===== config.mk =====
export PLATFORM = ihp-sg13g2
export DESIGN_NAME = uart_rx
export DESIGN_NICKNAME = d
export VERILOG_FILES = /design/src/rtl/uart_rx.sv
export SDC_FILE = /design/constraint.sdc
export NUM_CORES = 1
export LEC_CHECK = 0
export BUFFER_PORTS_ARGS = -buffer_cell sg13g2_buf_4
export CAP_MARGIN = 20
export CORE_UTILIZATION = 40
export CTS_CLUSTER_SIZE = 7
export DETAILED_ROUTE_END_ITERATION = 10
export PLACE_DENSITY = 0.6
export SLEW_MARGIN = 10
export SYNTH_ARGS = -nofsm -noshare
export SYNTH_HDL_FRONTEND = slang
export SYNTH_SLANG_ARGS = --single-unit

===== constraint.sdc =====
create_clock -name clk -period 1.05 [get_ports clk]
set_input_delay 0.0525 -clock clk [delete_from_list [all_inputs] [get_ports clk]]
set_output_delay 0.0525 -clock clk [all_outputs]
set_load 0.01 [all_outputs]

===== src/rtl/uart_rx.sv =====
// 8N1 UART receiver: 2-flop synchronised line, mid-bit sampling at CLKS_PER_BIT clocks per bit.
// Good frames update data_out with a data_valid pulse; a low stop bit pulses frame_err and waits for idle.
module uart_rx #(
   parameter int CLKS_PER_BIT = 16
) (
   input  logic       clk,
   input  logic       clear,
   input  logic       rx,
   output logic [7:0] data_out,
   output logic       data_valid,
   output logic       frame_err,
   output logic       busy
);

   localparam int CNT_W = (CLKS_PER_BIT > 2) ? $clog2(CLKS_PER_BIT) : 1;
   localparam logic [CNT_W-1:0] HALF_LAST = CNT_W'(CLKS_PER_BIT / 2 - 1);
   localparam logic [CNT_W-1:0] BIT_LAST  = CNT_W'(CLKS_PER_BIT - 1);

   typedef enum logic [2:0] {IDLE, START, DATA, STOP, WAIT_HIGH} state_t;

   state_t           state_q;
   logic             rx_meta_q;
   logic             rx_s_q;
   logic [CNT_W-1:0] cnt_q;
   logic [CNT_W-1:0] cnt_d;
   logic [2:0]       bit_idx_q;
   logic [7:0]       shift_q;
   logic [7:0]       shift_d;
   logic [7:0]       data_out_q;
   logic             data_valid_q;
   logic             frame_err_q;

   assign cnt_d   = cnt_q + CNT_W'(1);
   assign shift_d = {rx_s_q, shift_q[7:1]};

   always_ff @(posedge clk) begin
      if (clear) begin
         state_q      <= IDLE;
         rx_meta_q    <= 1'b1;
         rx_s_q       <= 1'b1;
         cnt_q        <= '0;
         bit_idx_q    <= 3'd0;
         shift_q      <= 8'h00;
         data_out_q   <= 8'h00;
         data_valid_q <= 1'b0;
         frame_err_q  <= 1'b0;
      end else begin
         rx_meta_q    <= rx;
         rx_s_q       <= rx_meta_q;
         data_valid_q <= 1'b0;
         frame_err_q  <= 1'b0;
         case (state_q)
            IDLE: begin
               cnt_q <= '0;
               if (!rx_s_q) state_q <= START;
            end
            START: begin
               // A line that is high again at mid start bit was a glitch.
               if (cnt_q == HALF_LAST) begin
                  cnt_q     <= '0;
                  bit_idx_q <= 3'd0;
                  state_q   <= rx_s_q ? IDLE : DATA;
               end else begin
                  cnt_q <= cnt_d;
               end
            end
            DATA: begin
               if (cnt_q == BIT_LAST) begin
                  shift_q   <= shift_d;
                  cnt_q     <= '0;
                  bit_idx_q <= bit_idx_q + 3'd1;
                  if (bit_idx_q == 3'd7) state_q <= STOP;
               end else begin
                  cnt_q <= cnt_d;
               end
            end
            STOP: begin
               if (cnt_q == BIT_LAST) begin
                  cnt_q <= '0;
                  if (rx_s_q) begin
                     data_out_q   <= shift_q;
                     data_valid_q <= 1'b1;
                     state_q      <= IDLE;
                  end else begin
                     frame_err_q <= 1'b1;
                     state_q     <= WAIT_HIGH;
                  end
               end else begin
                  cnt_q <= cnt_d;
               end
            end
            WAIT_HIGH: begin
               // A held-low line (break) must go idle before a new start is accepted.
               if (rx_s_q) state_q <= IDLE;
            end
            default: state_q <= IDLE;
         endcase
      end
   end

   assign data_out   = data_out_q;
   assign data_valid = data_valid_q;
   assign frame_err  = frame_err_q;
   assign busy       = (state_q != IDLE);

endmodule


==> results of run 1 <==
==> power by group through the flow <==
| stage | combinational (mW) | clock (mW) | sequential, mW |
|---|---|---|---|
| after floorplan | 0.206 | 0 | 1.61 |
| after global placement | 0.223 | 0 | 1.61 |
| after detailed placement | 0.230 | 0 | 1.61 |
| after CTS | 0.235 | 0.617 | 1.60 |
| after global routing | 0.288 | 0.667 | 1.60 |
| final | 0.258 | 0.598 | 1.60 |
==> cell families after synthesis <==
group / count (synthesis) / share of synthesized area
muxes: 1 / 0.007199
DFF: 30 / 0.5301
xor gates and xnor gates: 3 / 0.01571
other: 1 / 0.002618
AOI/OAI and AO/OA: 32 / 0.1086
buffers and inverters: 16 / 0.07788
and+or+nand+nor: 79 / 0.2579
==> final cells by class <==
class | instances | area (um2)
Tie cell | 30 | 217.7
Clock buffer | 9 | 130.6
Clock inverter | 2 | 10.89
Fill cell | 403 | 3157
Inverter | 4 | 21.77
Sequential cell | 30 | 1481
Timing Repair Buffer | 42 | 439.1
Multi-Input combinational cell | 115 | 1096
==> state kept, by name, indices dropped and copies added (netlist names) <==
register	cells
data_out	8
shift_q	8
cnt_q	4
bit_idx_q	3
state_q	3
data_valid	1
frame_err	1
rx_meta_q	1
rx_s_q	1
==> metal layers <==
metal,wire length [um],global-route usage,share of wire
Metal2,2510,0.1346,0.55
Metal3,1953,0.07580,0.43
Metal4,124,0,0.027
Metal5,0,0,0
==> critical path, delay by kind of cell (launching register included) <==
| family | cells | cell delay (ps) |
|---|---|---|
| AND/OR/NAND/NOR | 2 | 250 |
| AO/OA/AOI/OAI | 1 | 230 |
| multiplexers | 1 | 230 |
| flip-flops | 1 | 200 |
==> worst paths after layout <==
check                                           start                       to  slack, ps  cells after the start
worst max-delay path            cnt_q[1]$_SDFFE_PP0P_  state_q[0]$_SDFFE_PP0P_         30                      4
worst min-delay path             rx_meta_q$_SDFF_PP1_        rx_s_q$_SDFF_PP1_        280                      1
worst max register to register  cnt_q[1]$_SDFFE_PP0P_  state_q[0]$_SDFFE_PP0P_         30                      4
worst min register to register   rx_meta_q$_SDFF_PP1_        rx_s_q$_SDFF_PP1_        280                      1
==> repair_timing <==
item | 4_1_cts | 5_1_grt
endpoints found under the hold margin | 1 | 1
gates resized for setup | 2 | 8
setup buffers | 0 | 7
pin swaps | 1 | 6
hold buffers | 1 | 1
endpoints found under the setup margin | 2 | 21
==> cells in the final DEF (no fill, tap or decap), drive strengths merged <==
cell          n
inv           6
mux2          1
and2          1
nand3         3
nor4          3
dfrbpq       30
tiehi        30
nand4         4
nand2        36
xor2          1
and4          4
nand3b        1
dlygate4sd3   2
or2           3
nand2b        2
a21oi        22
xnor2         2
nor2b         2
o21ai         6
nor2          8
nor3          8
a22oi         3
and3          4
a221oi        1
buf          49
==> key figures, run 1 <==
Detailed routing
  – Vias per cell: 5.470
  – Via count: 1,269
  – WL/cell: 19.78 um
  – Routed wire length: 4.588 mm
  – Iteration-0 DRC Markers: 49
  – 1st-pass router iterations: 4
  – DRC viols: 0
  – ANT nets after route: 0

Worst setup path
  – CP max stage cell: a221oi_1
  – Critical setup path kind: reg2reg
  – Data required, critical path: 1150 ps
  – Crit start category: register
  – Cells along the critical path: and3_2 -> nand2_2 -> a221oi_1 -> mux2_2
  – Worst-path fanout max: 7
  – Critical Path End Type: register
  – CP peak stage delay: 230 ps
  – Arrival @ worst endpoint: 1120 ps

STA
  – Final worst setup slack: 30.49 ps
  – Clock Skew: 5.635 ps
  – Final setup violating endpoints: 0
  – Post-route minimum period: 1020 ps
  – Post-Route Setup TNS: 0 ps
  – Rel. slew slack: 0.9144
  – Worst hold slack: 278.9 ps
  – Pins over their fanout limit: 0
  – RSZ-0062 raised after global routing: yes
  – Slew Viols, Final: 0
  – Final Hold Vio Count: 0
  – Period utilization: 0.9710
  – Achievable frequency: 980.9 MHz
  – Slew @ Worst Pin: 214.6 ps

Layout
  – Non-Filler Instances: 232
  – Share of cells above drive strength 1: 0.1767
  – Final instance area: 0.003397 mm2
  – Post-layout util: 0.5183
  – Ant diodes: 0
  – P&R area growth vs syn: 22.51%
  – Nets: 235

Synthesis
  – Post-synth top cells: 35 x nand2_1, 30 x dfrbpq_1, 22 x a21oi_1
  – Distinct cells, synth: 30
  – YS warnings: 1
  – Synth Instances: 162
  – Area contributors post-synth: dfrbpq_1 53%, nand2_1 9.2%, a21oi_1 7.2%, buf_8 3.4%, nor3_1 2.6%
  – Top-area cell type share of the netlist area: 0.5301
  – Seq/Total Area, Yosys: 0.5301
  – Mapped Area: 0.002772 mm2
  – Dominant cell type by area after synthesis: dfrbpq_1
  – Primary FF master, synth: dfrbpq_1
  – Mapped Avg Cell Area: 17.11 um2
  – Yosys reg bits: 30
  – Most frequent cell after synthesis: nand2_1

Placed design
  – Setup WS pre-CTS: 3.880 ps
  – Post-DP HPWL: 3.315 mm
  – Port Buffers: 13
  – Placed cell area: 0.003141 mm2
  – Placed cells: 212
  – Routability cong.: 0.4474

Power and ir drop
  – Total power draw: 2.454 mW
  – Pint: 2.013 mW
  – Psw: 0.4404 mW
  – Sequential share of power: 0.651
  – Switching part of the total: 0.1795
  – Clock Power Share: 0.244
  – Power per cell area: 722.5 mW/mm2
  – Static leakage: 208.8 nW
  – Combinational share of power: 0.105
  – Maximum vdd drop: 5.344 mV

Floorplan
  – Die Span Y: 118.3 um
  – Well tap count: 0
  – Top Ports: 14
  – Chip width: 118.3 um
  – Die footprint: 0.01398 mm2
  – Row count: 21
  – Core box area: 0.006554 mm2
  – Initial core utilization: 0.4230

Job
  – Max-Cap Viols: 0

Clocking
  – Worst skew pair latency: 220 ps
  – CTS tree: built
  – Root buffer cell: buf_4
  – Clock Tree Buf Depth: 2
  – CTS sink count: 30
  – CTS Buf Count: 9
  – Clk slew on worst S/H paths: 40 ps
  – Htree depth: 3

Min path
  – Hold Crit Class: reg2reg

Global route
  – Vias in the first global route: 1,355
  – Grt ovf: 0
  – First-pass GRT wire length: 7.912 mm
  – GRT Total Usage: 0.05076
  – Initial antenna violation count: 0
  – Pin count of the biggest net entering global routing: 9

Status
  – Outcome: finished, final reports clean
Power figures use the tool's default switching activity.
==> inputs of run 2 (changes only) <==
Settings changed: GPL_TIMING_DRIVEN set to 0.
==> key figures, run 2 (synthesis results as in run 1) <==
Clocking
  – CTS sink count: 30
  – Clk slew on worst S/H paths: 40 ps
  – CTS Buf Count: 9
  – Htree depth: 3
  – CTS tree: built
  – Worst skew pair latency: 220 ps
  – Root buffer cell: buf_4
  – Clock Tree Buf Depth: 2

Detailed routing
  – 1st-pass router iterations: 4
  – DRC viols: 0
  – Vias per cell: 5.240
  – ANT nets after route: 0
  – WL/cell: 19.73 um
  – Routed wire length: 4.853 mm
  – Via count: 1,289
  – Iteration-0 DRC Markers: 74

STA
  – Final worst setup slack: -20.14 ps
  – Final Hold Vio Count: 0
  – Post-route minimum period: 1070 ps
  – Slew @ Worst Pin: 214.2 ps
  – Slew Viols, Final: 0
  – Period utilization: 1.019
  – Final setup violating endpoints: 1
  – Pins over their fanout limit: 0
  – Rel. slew slack: 0.9146
  – Clock Skew: 4.491 ps
  – Worst hold slack: 50.72 ps
  – RSZ-0062 raised after global routing: yes
  – Achievable frequency: 934.5 MHz

Min path
  – Hold path depth: 3
  – Worst hold start: clear
  – WHS Endpoint: frame_err$_SDFF_PP0_
  – Hold Crit Class: in2reg

Global route
  – Pin count of the biggest net entering global routing: 9
  – Vias in the first global route: 1,323
  – Initial antenna violation count: 0
  – Grt ovf: 0
  – First-pass GRT wire length: 8.020 mm
  – GRT Total Usage: 0.05288

Layout
  – Filler instances: 390
  – Final instance area: 0.003689 mm2
  – Most common cell after layout, fill and taps aside: nand2_1
  – P&R area growth vs syn: 33.05%
  – Nets: 249
  – Share of cells above drive strength 1: 0.2114
  – Most frequent cells in the layout: 34 x nand2_1, 30 x tiehi, 29 x buf_1
  – Ant diodes: 0
  – Post-layout util: 0.5628

Placed design
  – Setup WS pre-CTS: -309.4 ps
  – Port Buffers: 13
  – Routability cong.: 0.4472
  – Post-DP HPWL: 3.337 mm
  – Placed cell area: 0.003237 mm2

Worst setup path
  – Reg2reg start: state_q[1]$_SDFFE_PP0P_
  – Crit start category: register
  – Top Family by Delay on Critical Path: multiplexers
  – Cells along the critical path: buf_8 -> buf_16 -> xnor2_1 -> nand2_2 -> a221oi_1 -> mux2_2
  – R2R cell count: 6
  – CP max stage cell: mux2_2
  – Worst Path Buf+Inv: 2
  – Data required, critical path: 1150 ps
  – Register-to-Register Setup Slack: -20 ps
  – Worst-path fanout max: 6
  – CP peak stage delay: 230 ps
  – RR Endpoint: state_q[0]$_SDFFE_PP0P_
  – Arrival @ worst endpoint: 1170 ps
  – Critical Path End Type: register
  – Critical setup path kind: reg2reg

Floorplan
  – Die Span Y: 118.3 um
  – Well tap count: 0
  – Top Ports: 14
  – Row count: 21
  – Core box area: 0.006554 mm2
  – Initial core utilization: 0.4230
  – Chip width: 118.3 um
  – Die footprint: 0.01398 mm2

Power and ir drop
  – Static leakage: 195.8 nW
  – Power per cell area: 687.4 mW/mm2
  – Total power draw: 2.536 mW
  – Maximum vdd drop: 6.299 mV

Job
  – Max-Cap Viols: 0

Status
  – Failing checks: setup timing
  – Outcome: finished, violations left
-- run 2: worst register-to-register path: stages (launching register included) --
cell and delay, ps:
dfrbpq_2 190, buf_8 80, buf_16 70, xnor2_1 100
nand2_2 70, a221oi_1 220, mux2_2 230
-- run 2: what timing repair did --
item,4_1_cts,5_1_grt
setup buffers,17,7
hold buffers,0,1
pin swaps,16,7
setup endpoints to repair,24,26
hold endpoints to repair,0,1
gates resized for setup,28,9
-- run 2: area by class of cell --
class | instances | area [um2] | area share
clock inverters | 2 | 10.89 | 0.002951
tie cells | 30 | 217.7 | 0.05903
clock buffers | 9 | 130.6 | 0.03542
repair buffers | 47 | 598.8 | 0.1623
multi-input cells | 115 | 1103 | 0.2991
inverters | 4 | 21.77 | 0.005903
plain buffers | 9 | 123.4 | 0.03345
flip-flops and latches | 30 | 1482 | 0.4019
-- run 2: layer usage --
| layer | GRT usage | part of all wire | wire length, um |
|---|---|---|---|
| Metal5 | 0 | 0 | 0 |
| Metal4 | 0 | 0.015 | 75 |
| Metal3 | 0.07350 | 0.40 | 1942 |
| Metal2 | 0.1476 | 0.58 | 2835 |
-- run 2: metrics by stage --
step	cells	setup TNS (ps)
after floorplan	191	0
after global placement	204	-25.04
after detailed placement	213	-4654
after CTS	240	0
after global routing	246	-186.9
final	246	-20.14
-- run 2: worst max path at each step --
stage / start / endpoint / slack (ps) / cells past startpoint
final: state_q[1]$_SDFFE_PP0P_ / state_q[0]$_SDFFE_PP0P_ / -20 / 6
after detailed placement: state_q[0]$_SDFFE_PP0P_ / bit_idx_q[0]$_SDFFE_PP0P_ / -310 / 8
after global routing: state_q[1]$_SDFFE_PP0P_ / state_q[0]$_SDFFE_PP0P_ / -60 / 6
after CTS: cnt_q[3]$_SDFFE_PP0P_ / state_q[0]$_SDFFE_PP0P_ / 0.6 / 6
after global placement: cnt_q[0]$_SDFFE_PP0P_ / state_q[0]$_SDFFE_PP0P_ / -30 / 5
after floorplan: cnt_q[0]$_SDFFE_PP0P_ / state_q[0]$_SDFFE_PP0P_ / 50 / 5
-- run 2: power breakdown --
part,switching (mW),internal [mW],total [mW]
sequential,0.0155,1.58,1.59
combinational,0.168,0.184,0.352
clock,0.272,0.318,0.591
==> inputs of run 3 (changes only) <==
Settings changed: CORE_ASPECT_RATIO set to 0.9.
==> key figures, run 3 (synthesis results as in run 1) <==
Global route
  – Grt ovf: 0
  – Vias in the first global route: 1,281
  – GRT Total Usage: 0.04951
  – Pin count of the biggest net entering global routing: 9
  – First-pass GRT wire length: 7.516 mm
  – Initial antenna violation count: 0

Power and ir drop
  – Static leakage: 202.3 nW
  – Power per cell area: 680.3 mW/mm2
  – Maximum vdd drop: 9.313 mV

Detailed routing
  – Iteration-0 DRC Markers: 54
  – 1st-pass router iterations: 4
  – Via count: 1,337
  – WL/cell: 19.90 um
  – Routed wire length: 4.935 mm
  – Vias per cell: 5.391
  – DRC viols: 0
  – ANT nets after route: 0

Worst setup path
  – Data required, critical path: 1150 ps
  – Critical setup path kind: reg2reg
  – Arrival @ worst endpoint: 1200 ps
  – RR Endpoint: state_q[0]$_SDFFE_PP0P_
  – R2R cell count: 6
  – Register-to-Register Setup Slack: -50 ps
  – Worst-path fanout max: 7
  – Reg2reg start: cnt_q[3]$_SDFFE_PP0P_
  – Cells along the critical path: buf_8 -> buf_16 -> xnor2_1 -> nand2_2 -> a221oi_1 -> mux2_2
  – CP Launch Point: cnt_q[3]$_SDFFE_PP0P_
  – Critical Path End Type: register
  – CP max stage cell: a221oi_1
  – CP peak stage delay: 230 ps
  – Crit start category: register
  – End of the critical path: state_q[0]$_SDFFE_PP0P_

STA
  – Post-route minimum period: 1102 ps
  – Achievable frequency: 907.1 MHz
  – Slew Viols, Final: 0
  – RSZ-0062 raised after global routing: yes
  – Final worst setup slack: -52.47 ps
  – Final Hold Vio Count: 0
  – Slew @ Worst Pin: 233.1 ps
  – Final setup violating endpoints: 2
  – Rel. slew slack: 0.9070
  – Pins over their fanout limit: 0
  – Period utilization: 1.050
  – Clock Skew: 3.003 ps

Layout
  – Most frequent cells in the layout: 31 x buf_1, 30 x tiehi, 29 x nand2_1
  – Ant diodes: 0
  – Share of cells above drive strength 1: 0.2460
  – Nets: 251
  – P&R area growth vs syn: 34.56%
  – Final instance area: 0.003730 mm2
  – Post-layout util: 0.5648
  – Most common cell after layout, fill and taps aside: buf_1
  – Filler instances: 363

Floorplan
  – Core box area: 0.006604 mm2
  – Initial core utilization: 0.4198
  – Die footprint: 0.01399 mm2
  – Die Span Y: 114.0 um
  – Row count: 20
  – Chip width: 122.8 um
  – Top Ports: 14
  – Well tap count: 0

Status
  – Outcome: finished, violations left
  – Failing checks: setup timing

Min path
  – Hold Crit Class: in2reg

Clocking
  – CTS sink count: 30
  – Clock Tree Buf Depth: 2
  – Worst skew pair latency: 220 ps
  – CTS Buf Count: 9
  – CTS tree: built
  – Root buffer cell: buf_4
  – Clk slew on worst S/H paths: 40 ps
  – Htree depth: 3

Job
  – Max-Cap Viols: 0

Placed design
  – Routability cong.: 0.4632
  – Post-DP HPWL: 3.349 mm
  – Placed cell area: 0.003237 mm2
  – Port Buffers: 13
run 3: cell types whose count changed in the layout (fill, tap and decap cells not counted), sizes merged:
cell  change
buf       +2
run 3: power by group:
part / switching, mW / internal (mW)
Sequential: 0.0144 / 1.58
Clock: 0.266 / 0.318
Combinational: 0.170 / 0.191
Total: 0.451 / 2.09
run 3: how the worst min path moves through the flow:
stage / startpoint / end / slack (ps) / cells after the start
3_5_place_dp: rx / rx_meta_q$_SDFF_PP1_ / 230 / 2
2_1_floorplan: rx / rx_meta_q$_SDFF_PP1_ / 160 / 1
6_report: clear / frame_err$_SDFF_PP0_ / 50 / 3
5_1_grt: clear / frame_err$_SDFF_PP0_ / 40 / 3
4_1_cts: rx / rx_meta_q$_SDFF_PP1_ / 2 / 2
3_3_place_gp: rx / rx_meta_q$_SDFF_PP1_ / 230 / 2
run 3: through the flow:
step	TNS, ps	worst slack [ps]	hold WS (ps)	instances	power (mW)
2_1_floorplan	0	52.98	157.7	191	1.812
6_report	-66.79	-52.47	52.56	248	2.538
5_1_grt	-339.3	-89.40	44.28	248	2.639
3_5_place_dp	-3270	-314.5	232.2	213	1.881
4_1_cts	-55.65	-35.59	1.722	239	2.522
3_3_place_gp	-16.69	-16.69	232.7	204	1.867
run 3: final cells by class:
cell class	count	area [um2]	area share
Sequential cell	30	1482	0.3974
Multi-Input combinational cell	115	1134	0.3040
Timing Repair Buffer	47	540.7	0.1449
Tie cell	30	217.7	0.05837
Buffer	11	192.3	0.05156
Clock buffer	9	130.6	0.03502
Inverter	4	21.77	0.005837
Clock inverter	2	10.89	0.002918
run 3: worst max-delay path: cells and delay by family, from the launching register on:
family | cells | cell delay [ps]
AND/OR/NAND/NOR | 1 | 60
buffers and inverters | 2 | 150
flip-flops | 1 | 190
multiplexers | 1 | 230
AO/OA/AOI/OAI | 1 | 230
XOR/XNOR | 1 | 110
run 3: what timing repair did:
action,4_1_cts,5_1_grt
gates cloned,0,0
pin swaps,11,14
hold endpoints to repair,0,1
hold buffers,0,1
gates resized for setup,22,20
setup endpoints to repair,22,24
setup buffers,15,10
run 3: layer usage:
metal,routed length (um),GRT usage,up-vias
Metal2,2647,0.1241,580
Metal3,2105,0.07897,35
Metal1,-,-,722
Metal5,0,0,-
Metal4,183,0.002475,0
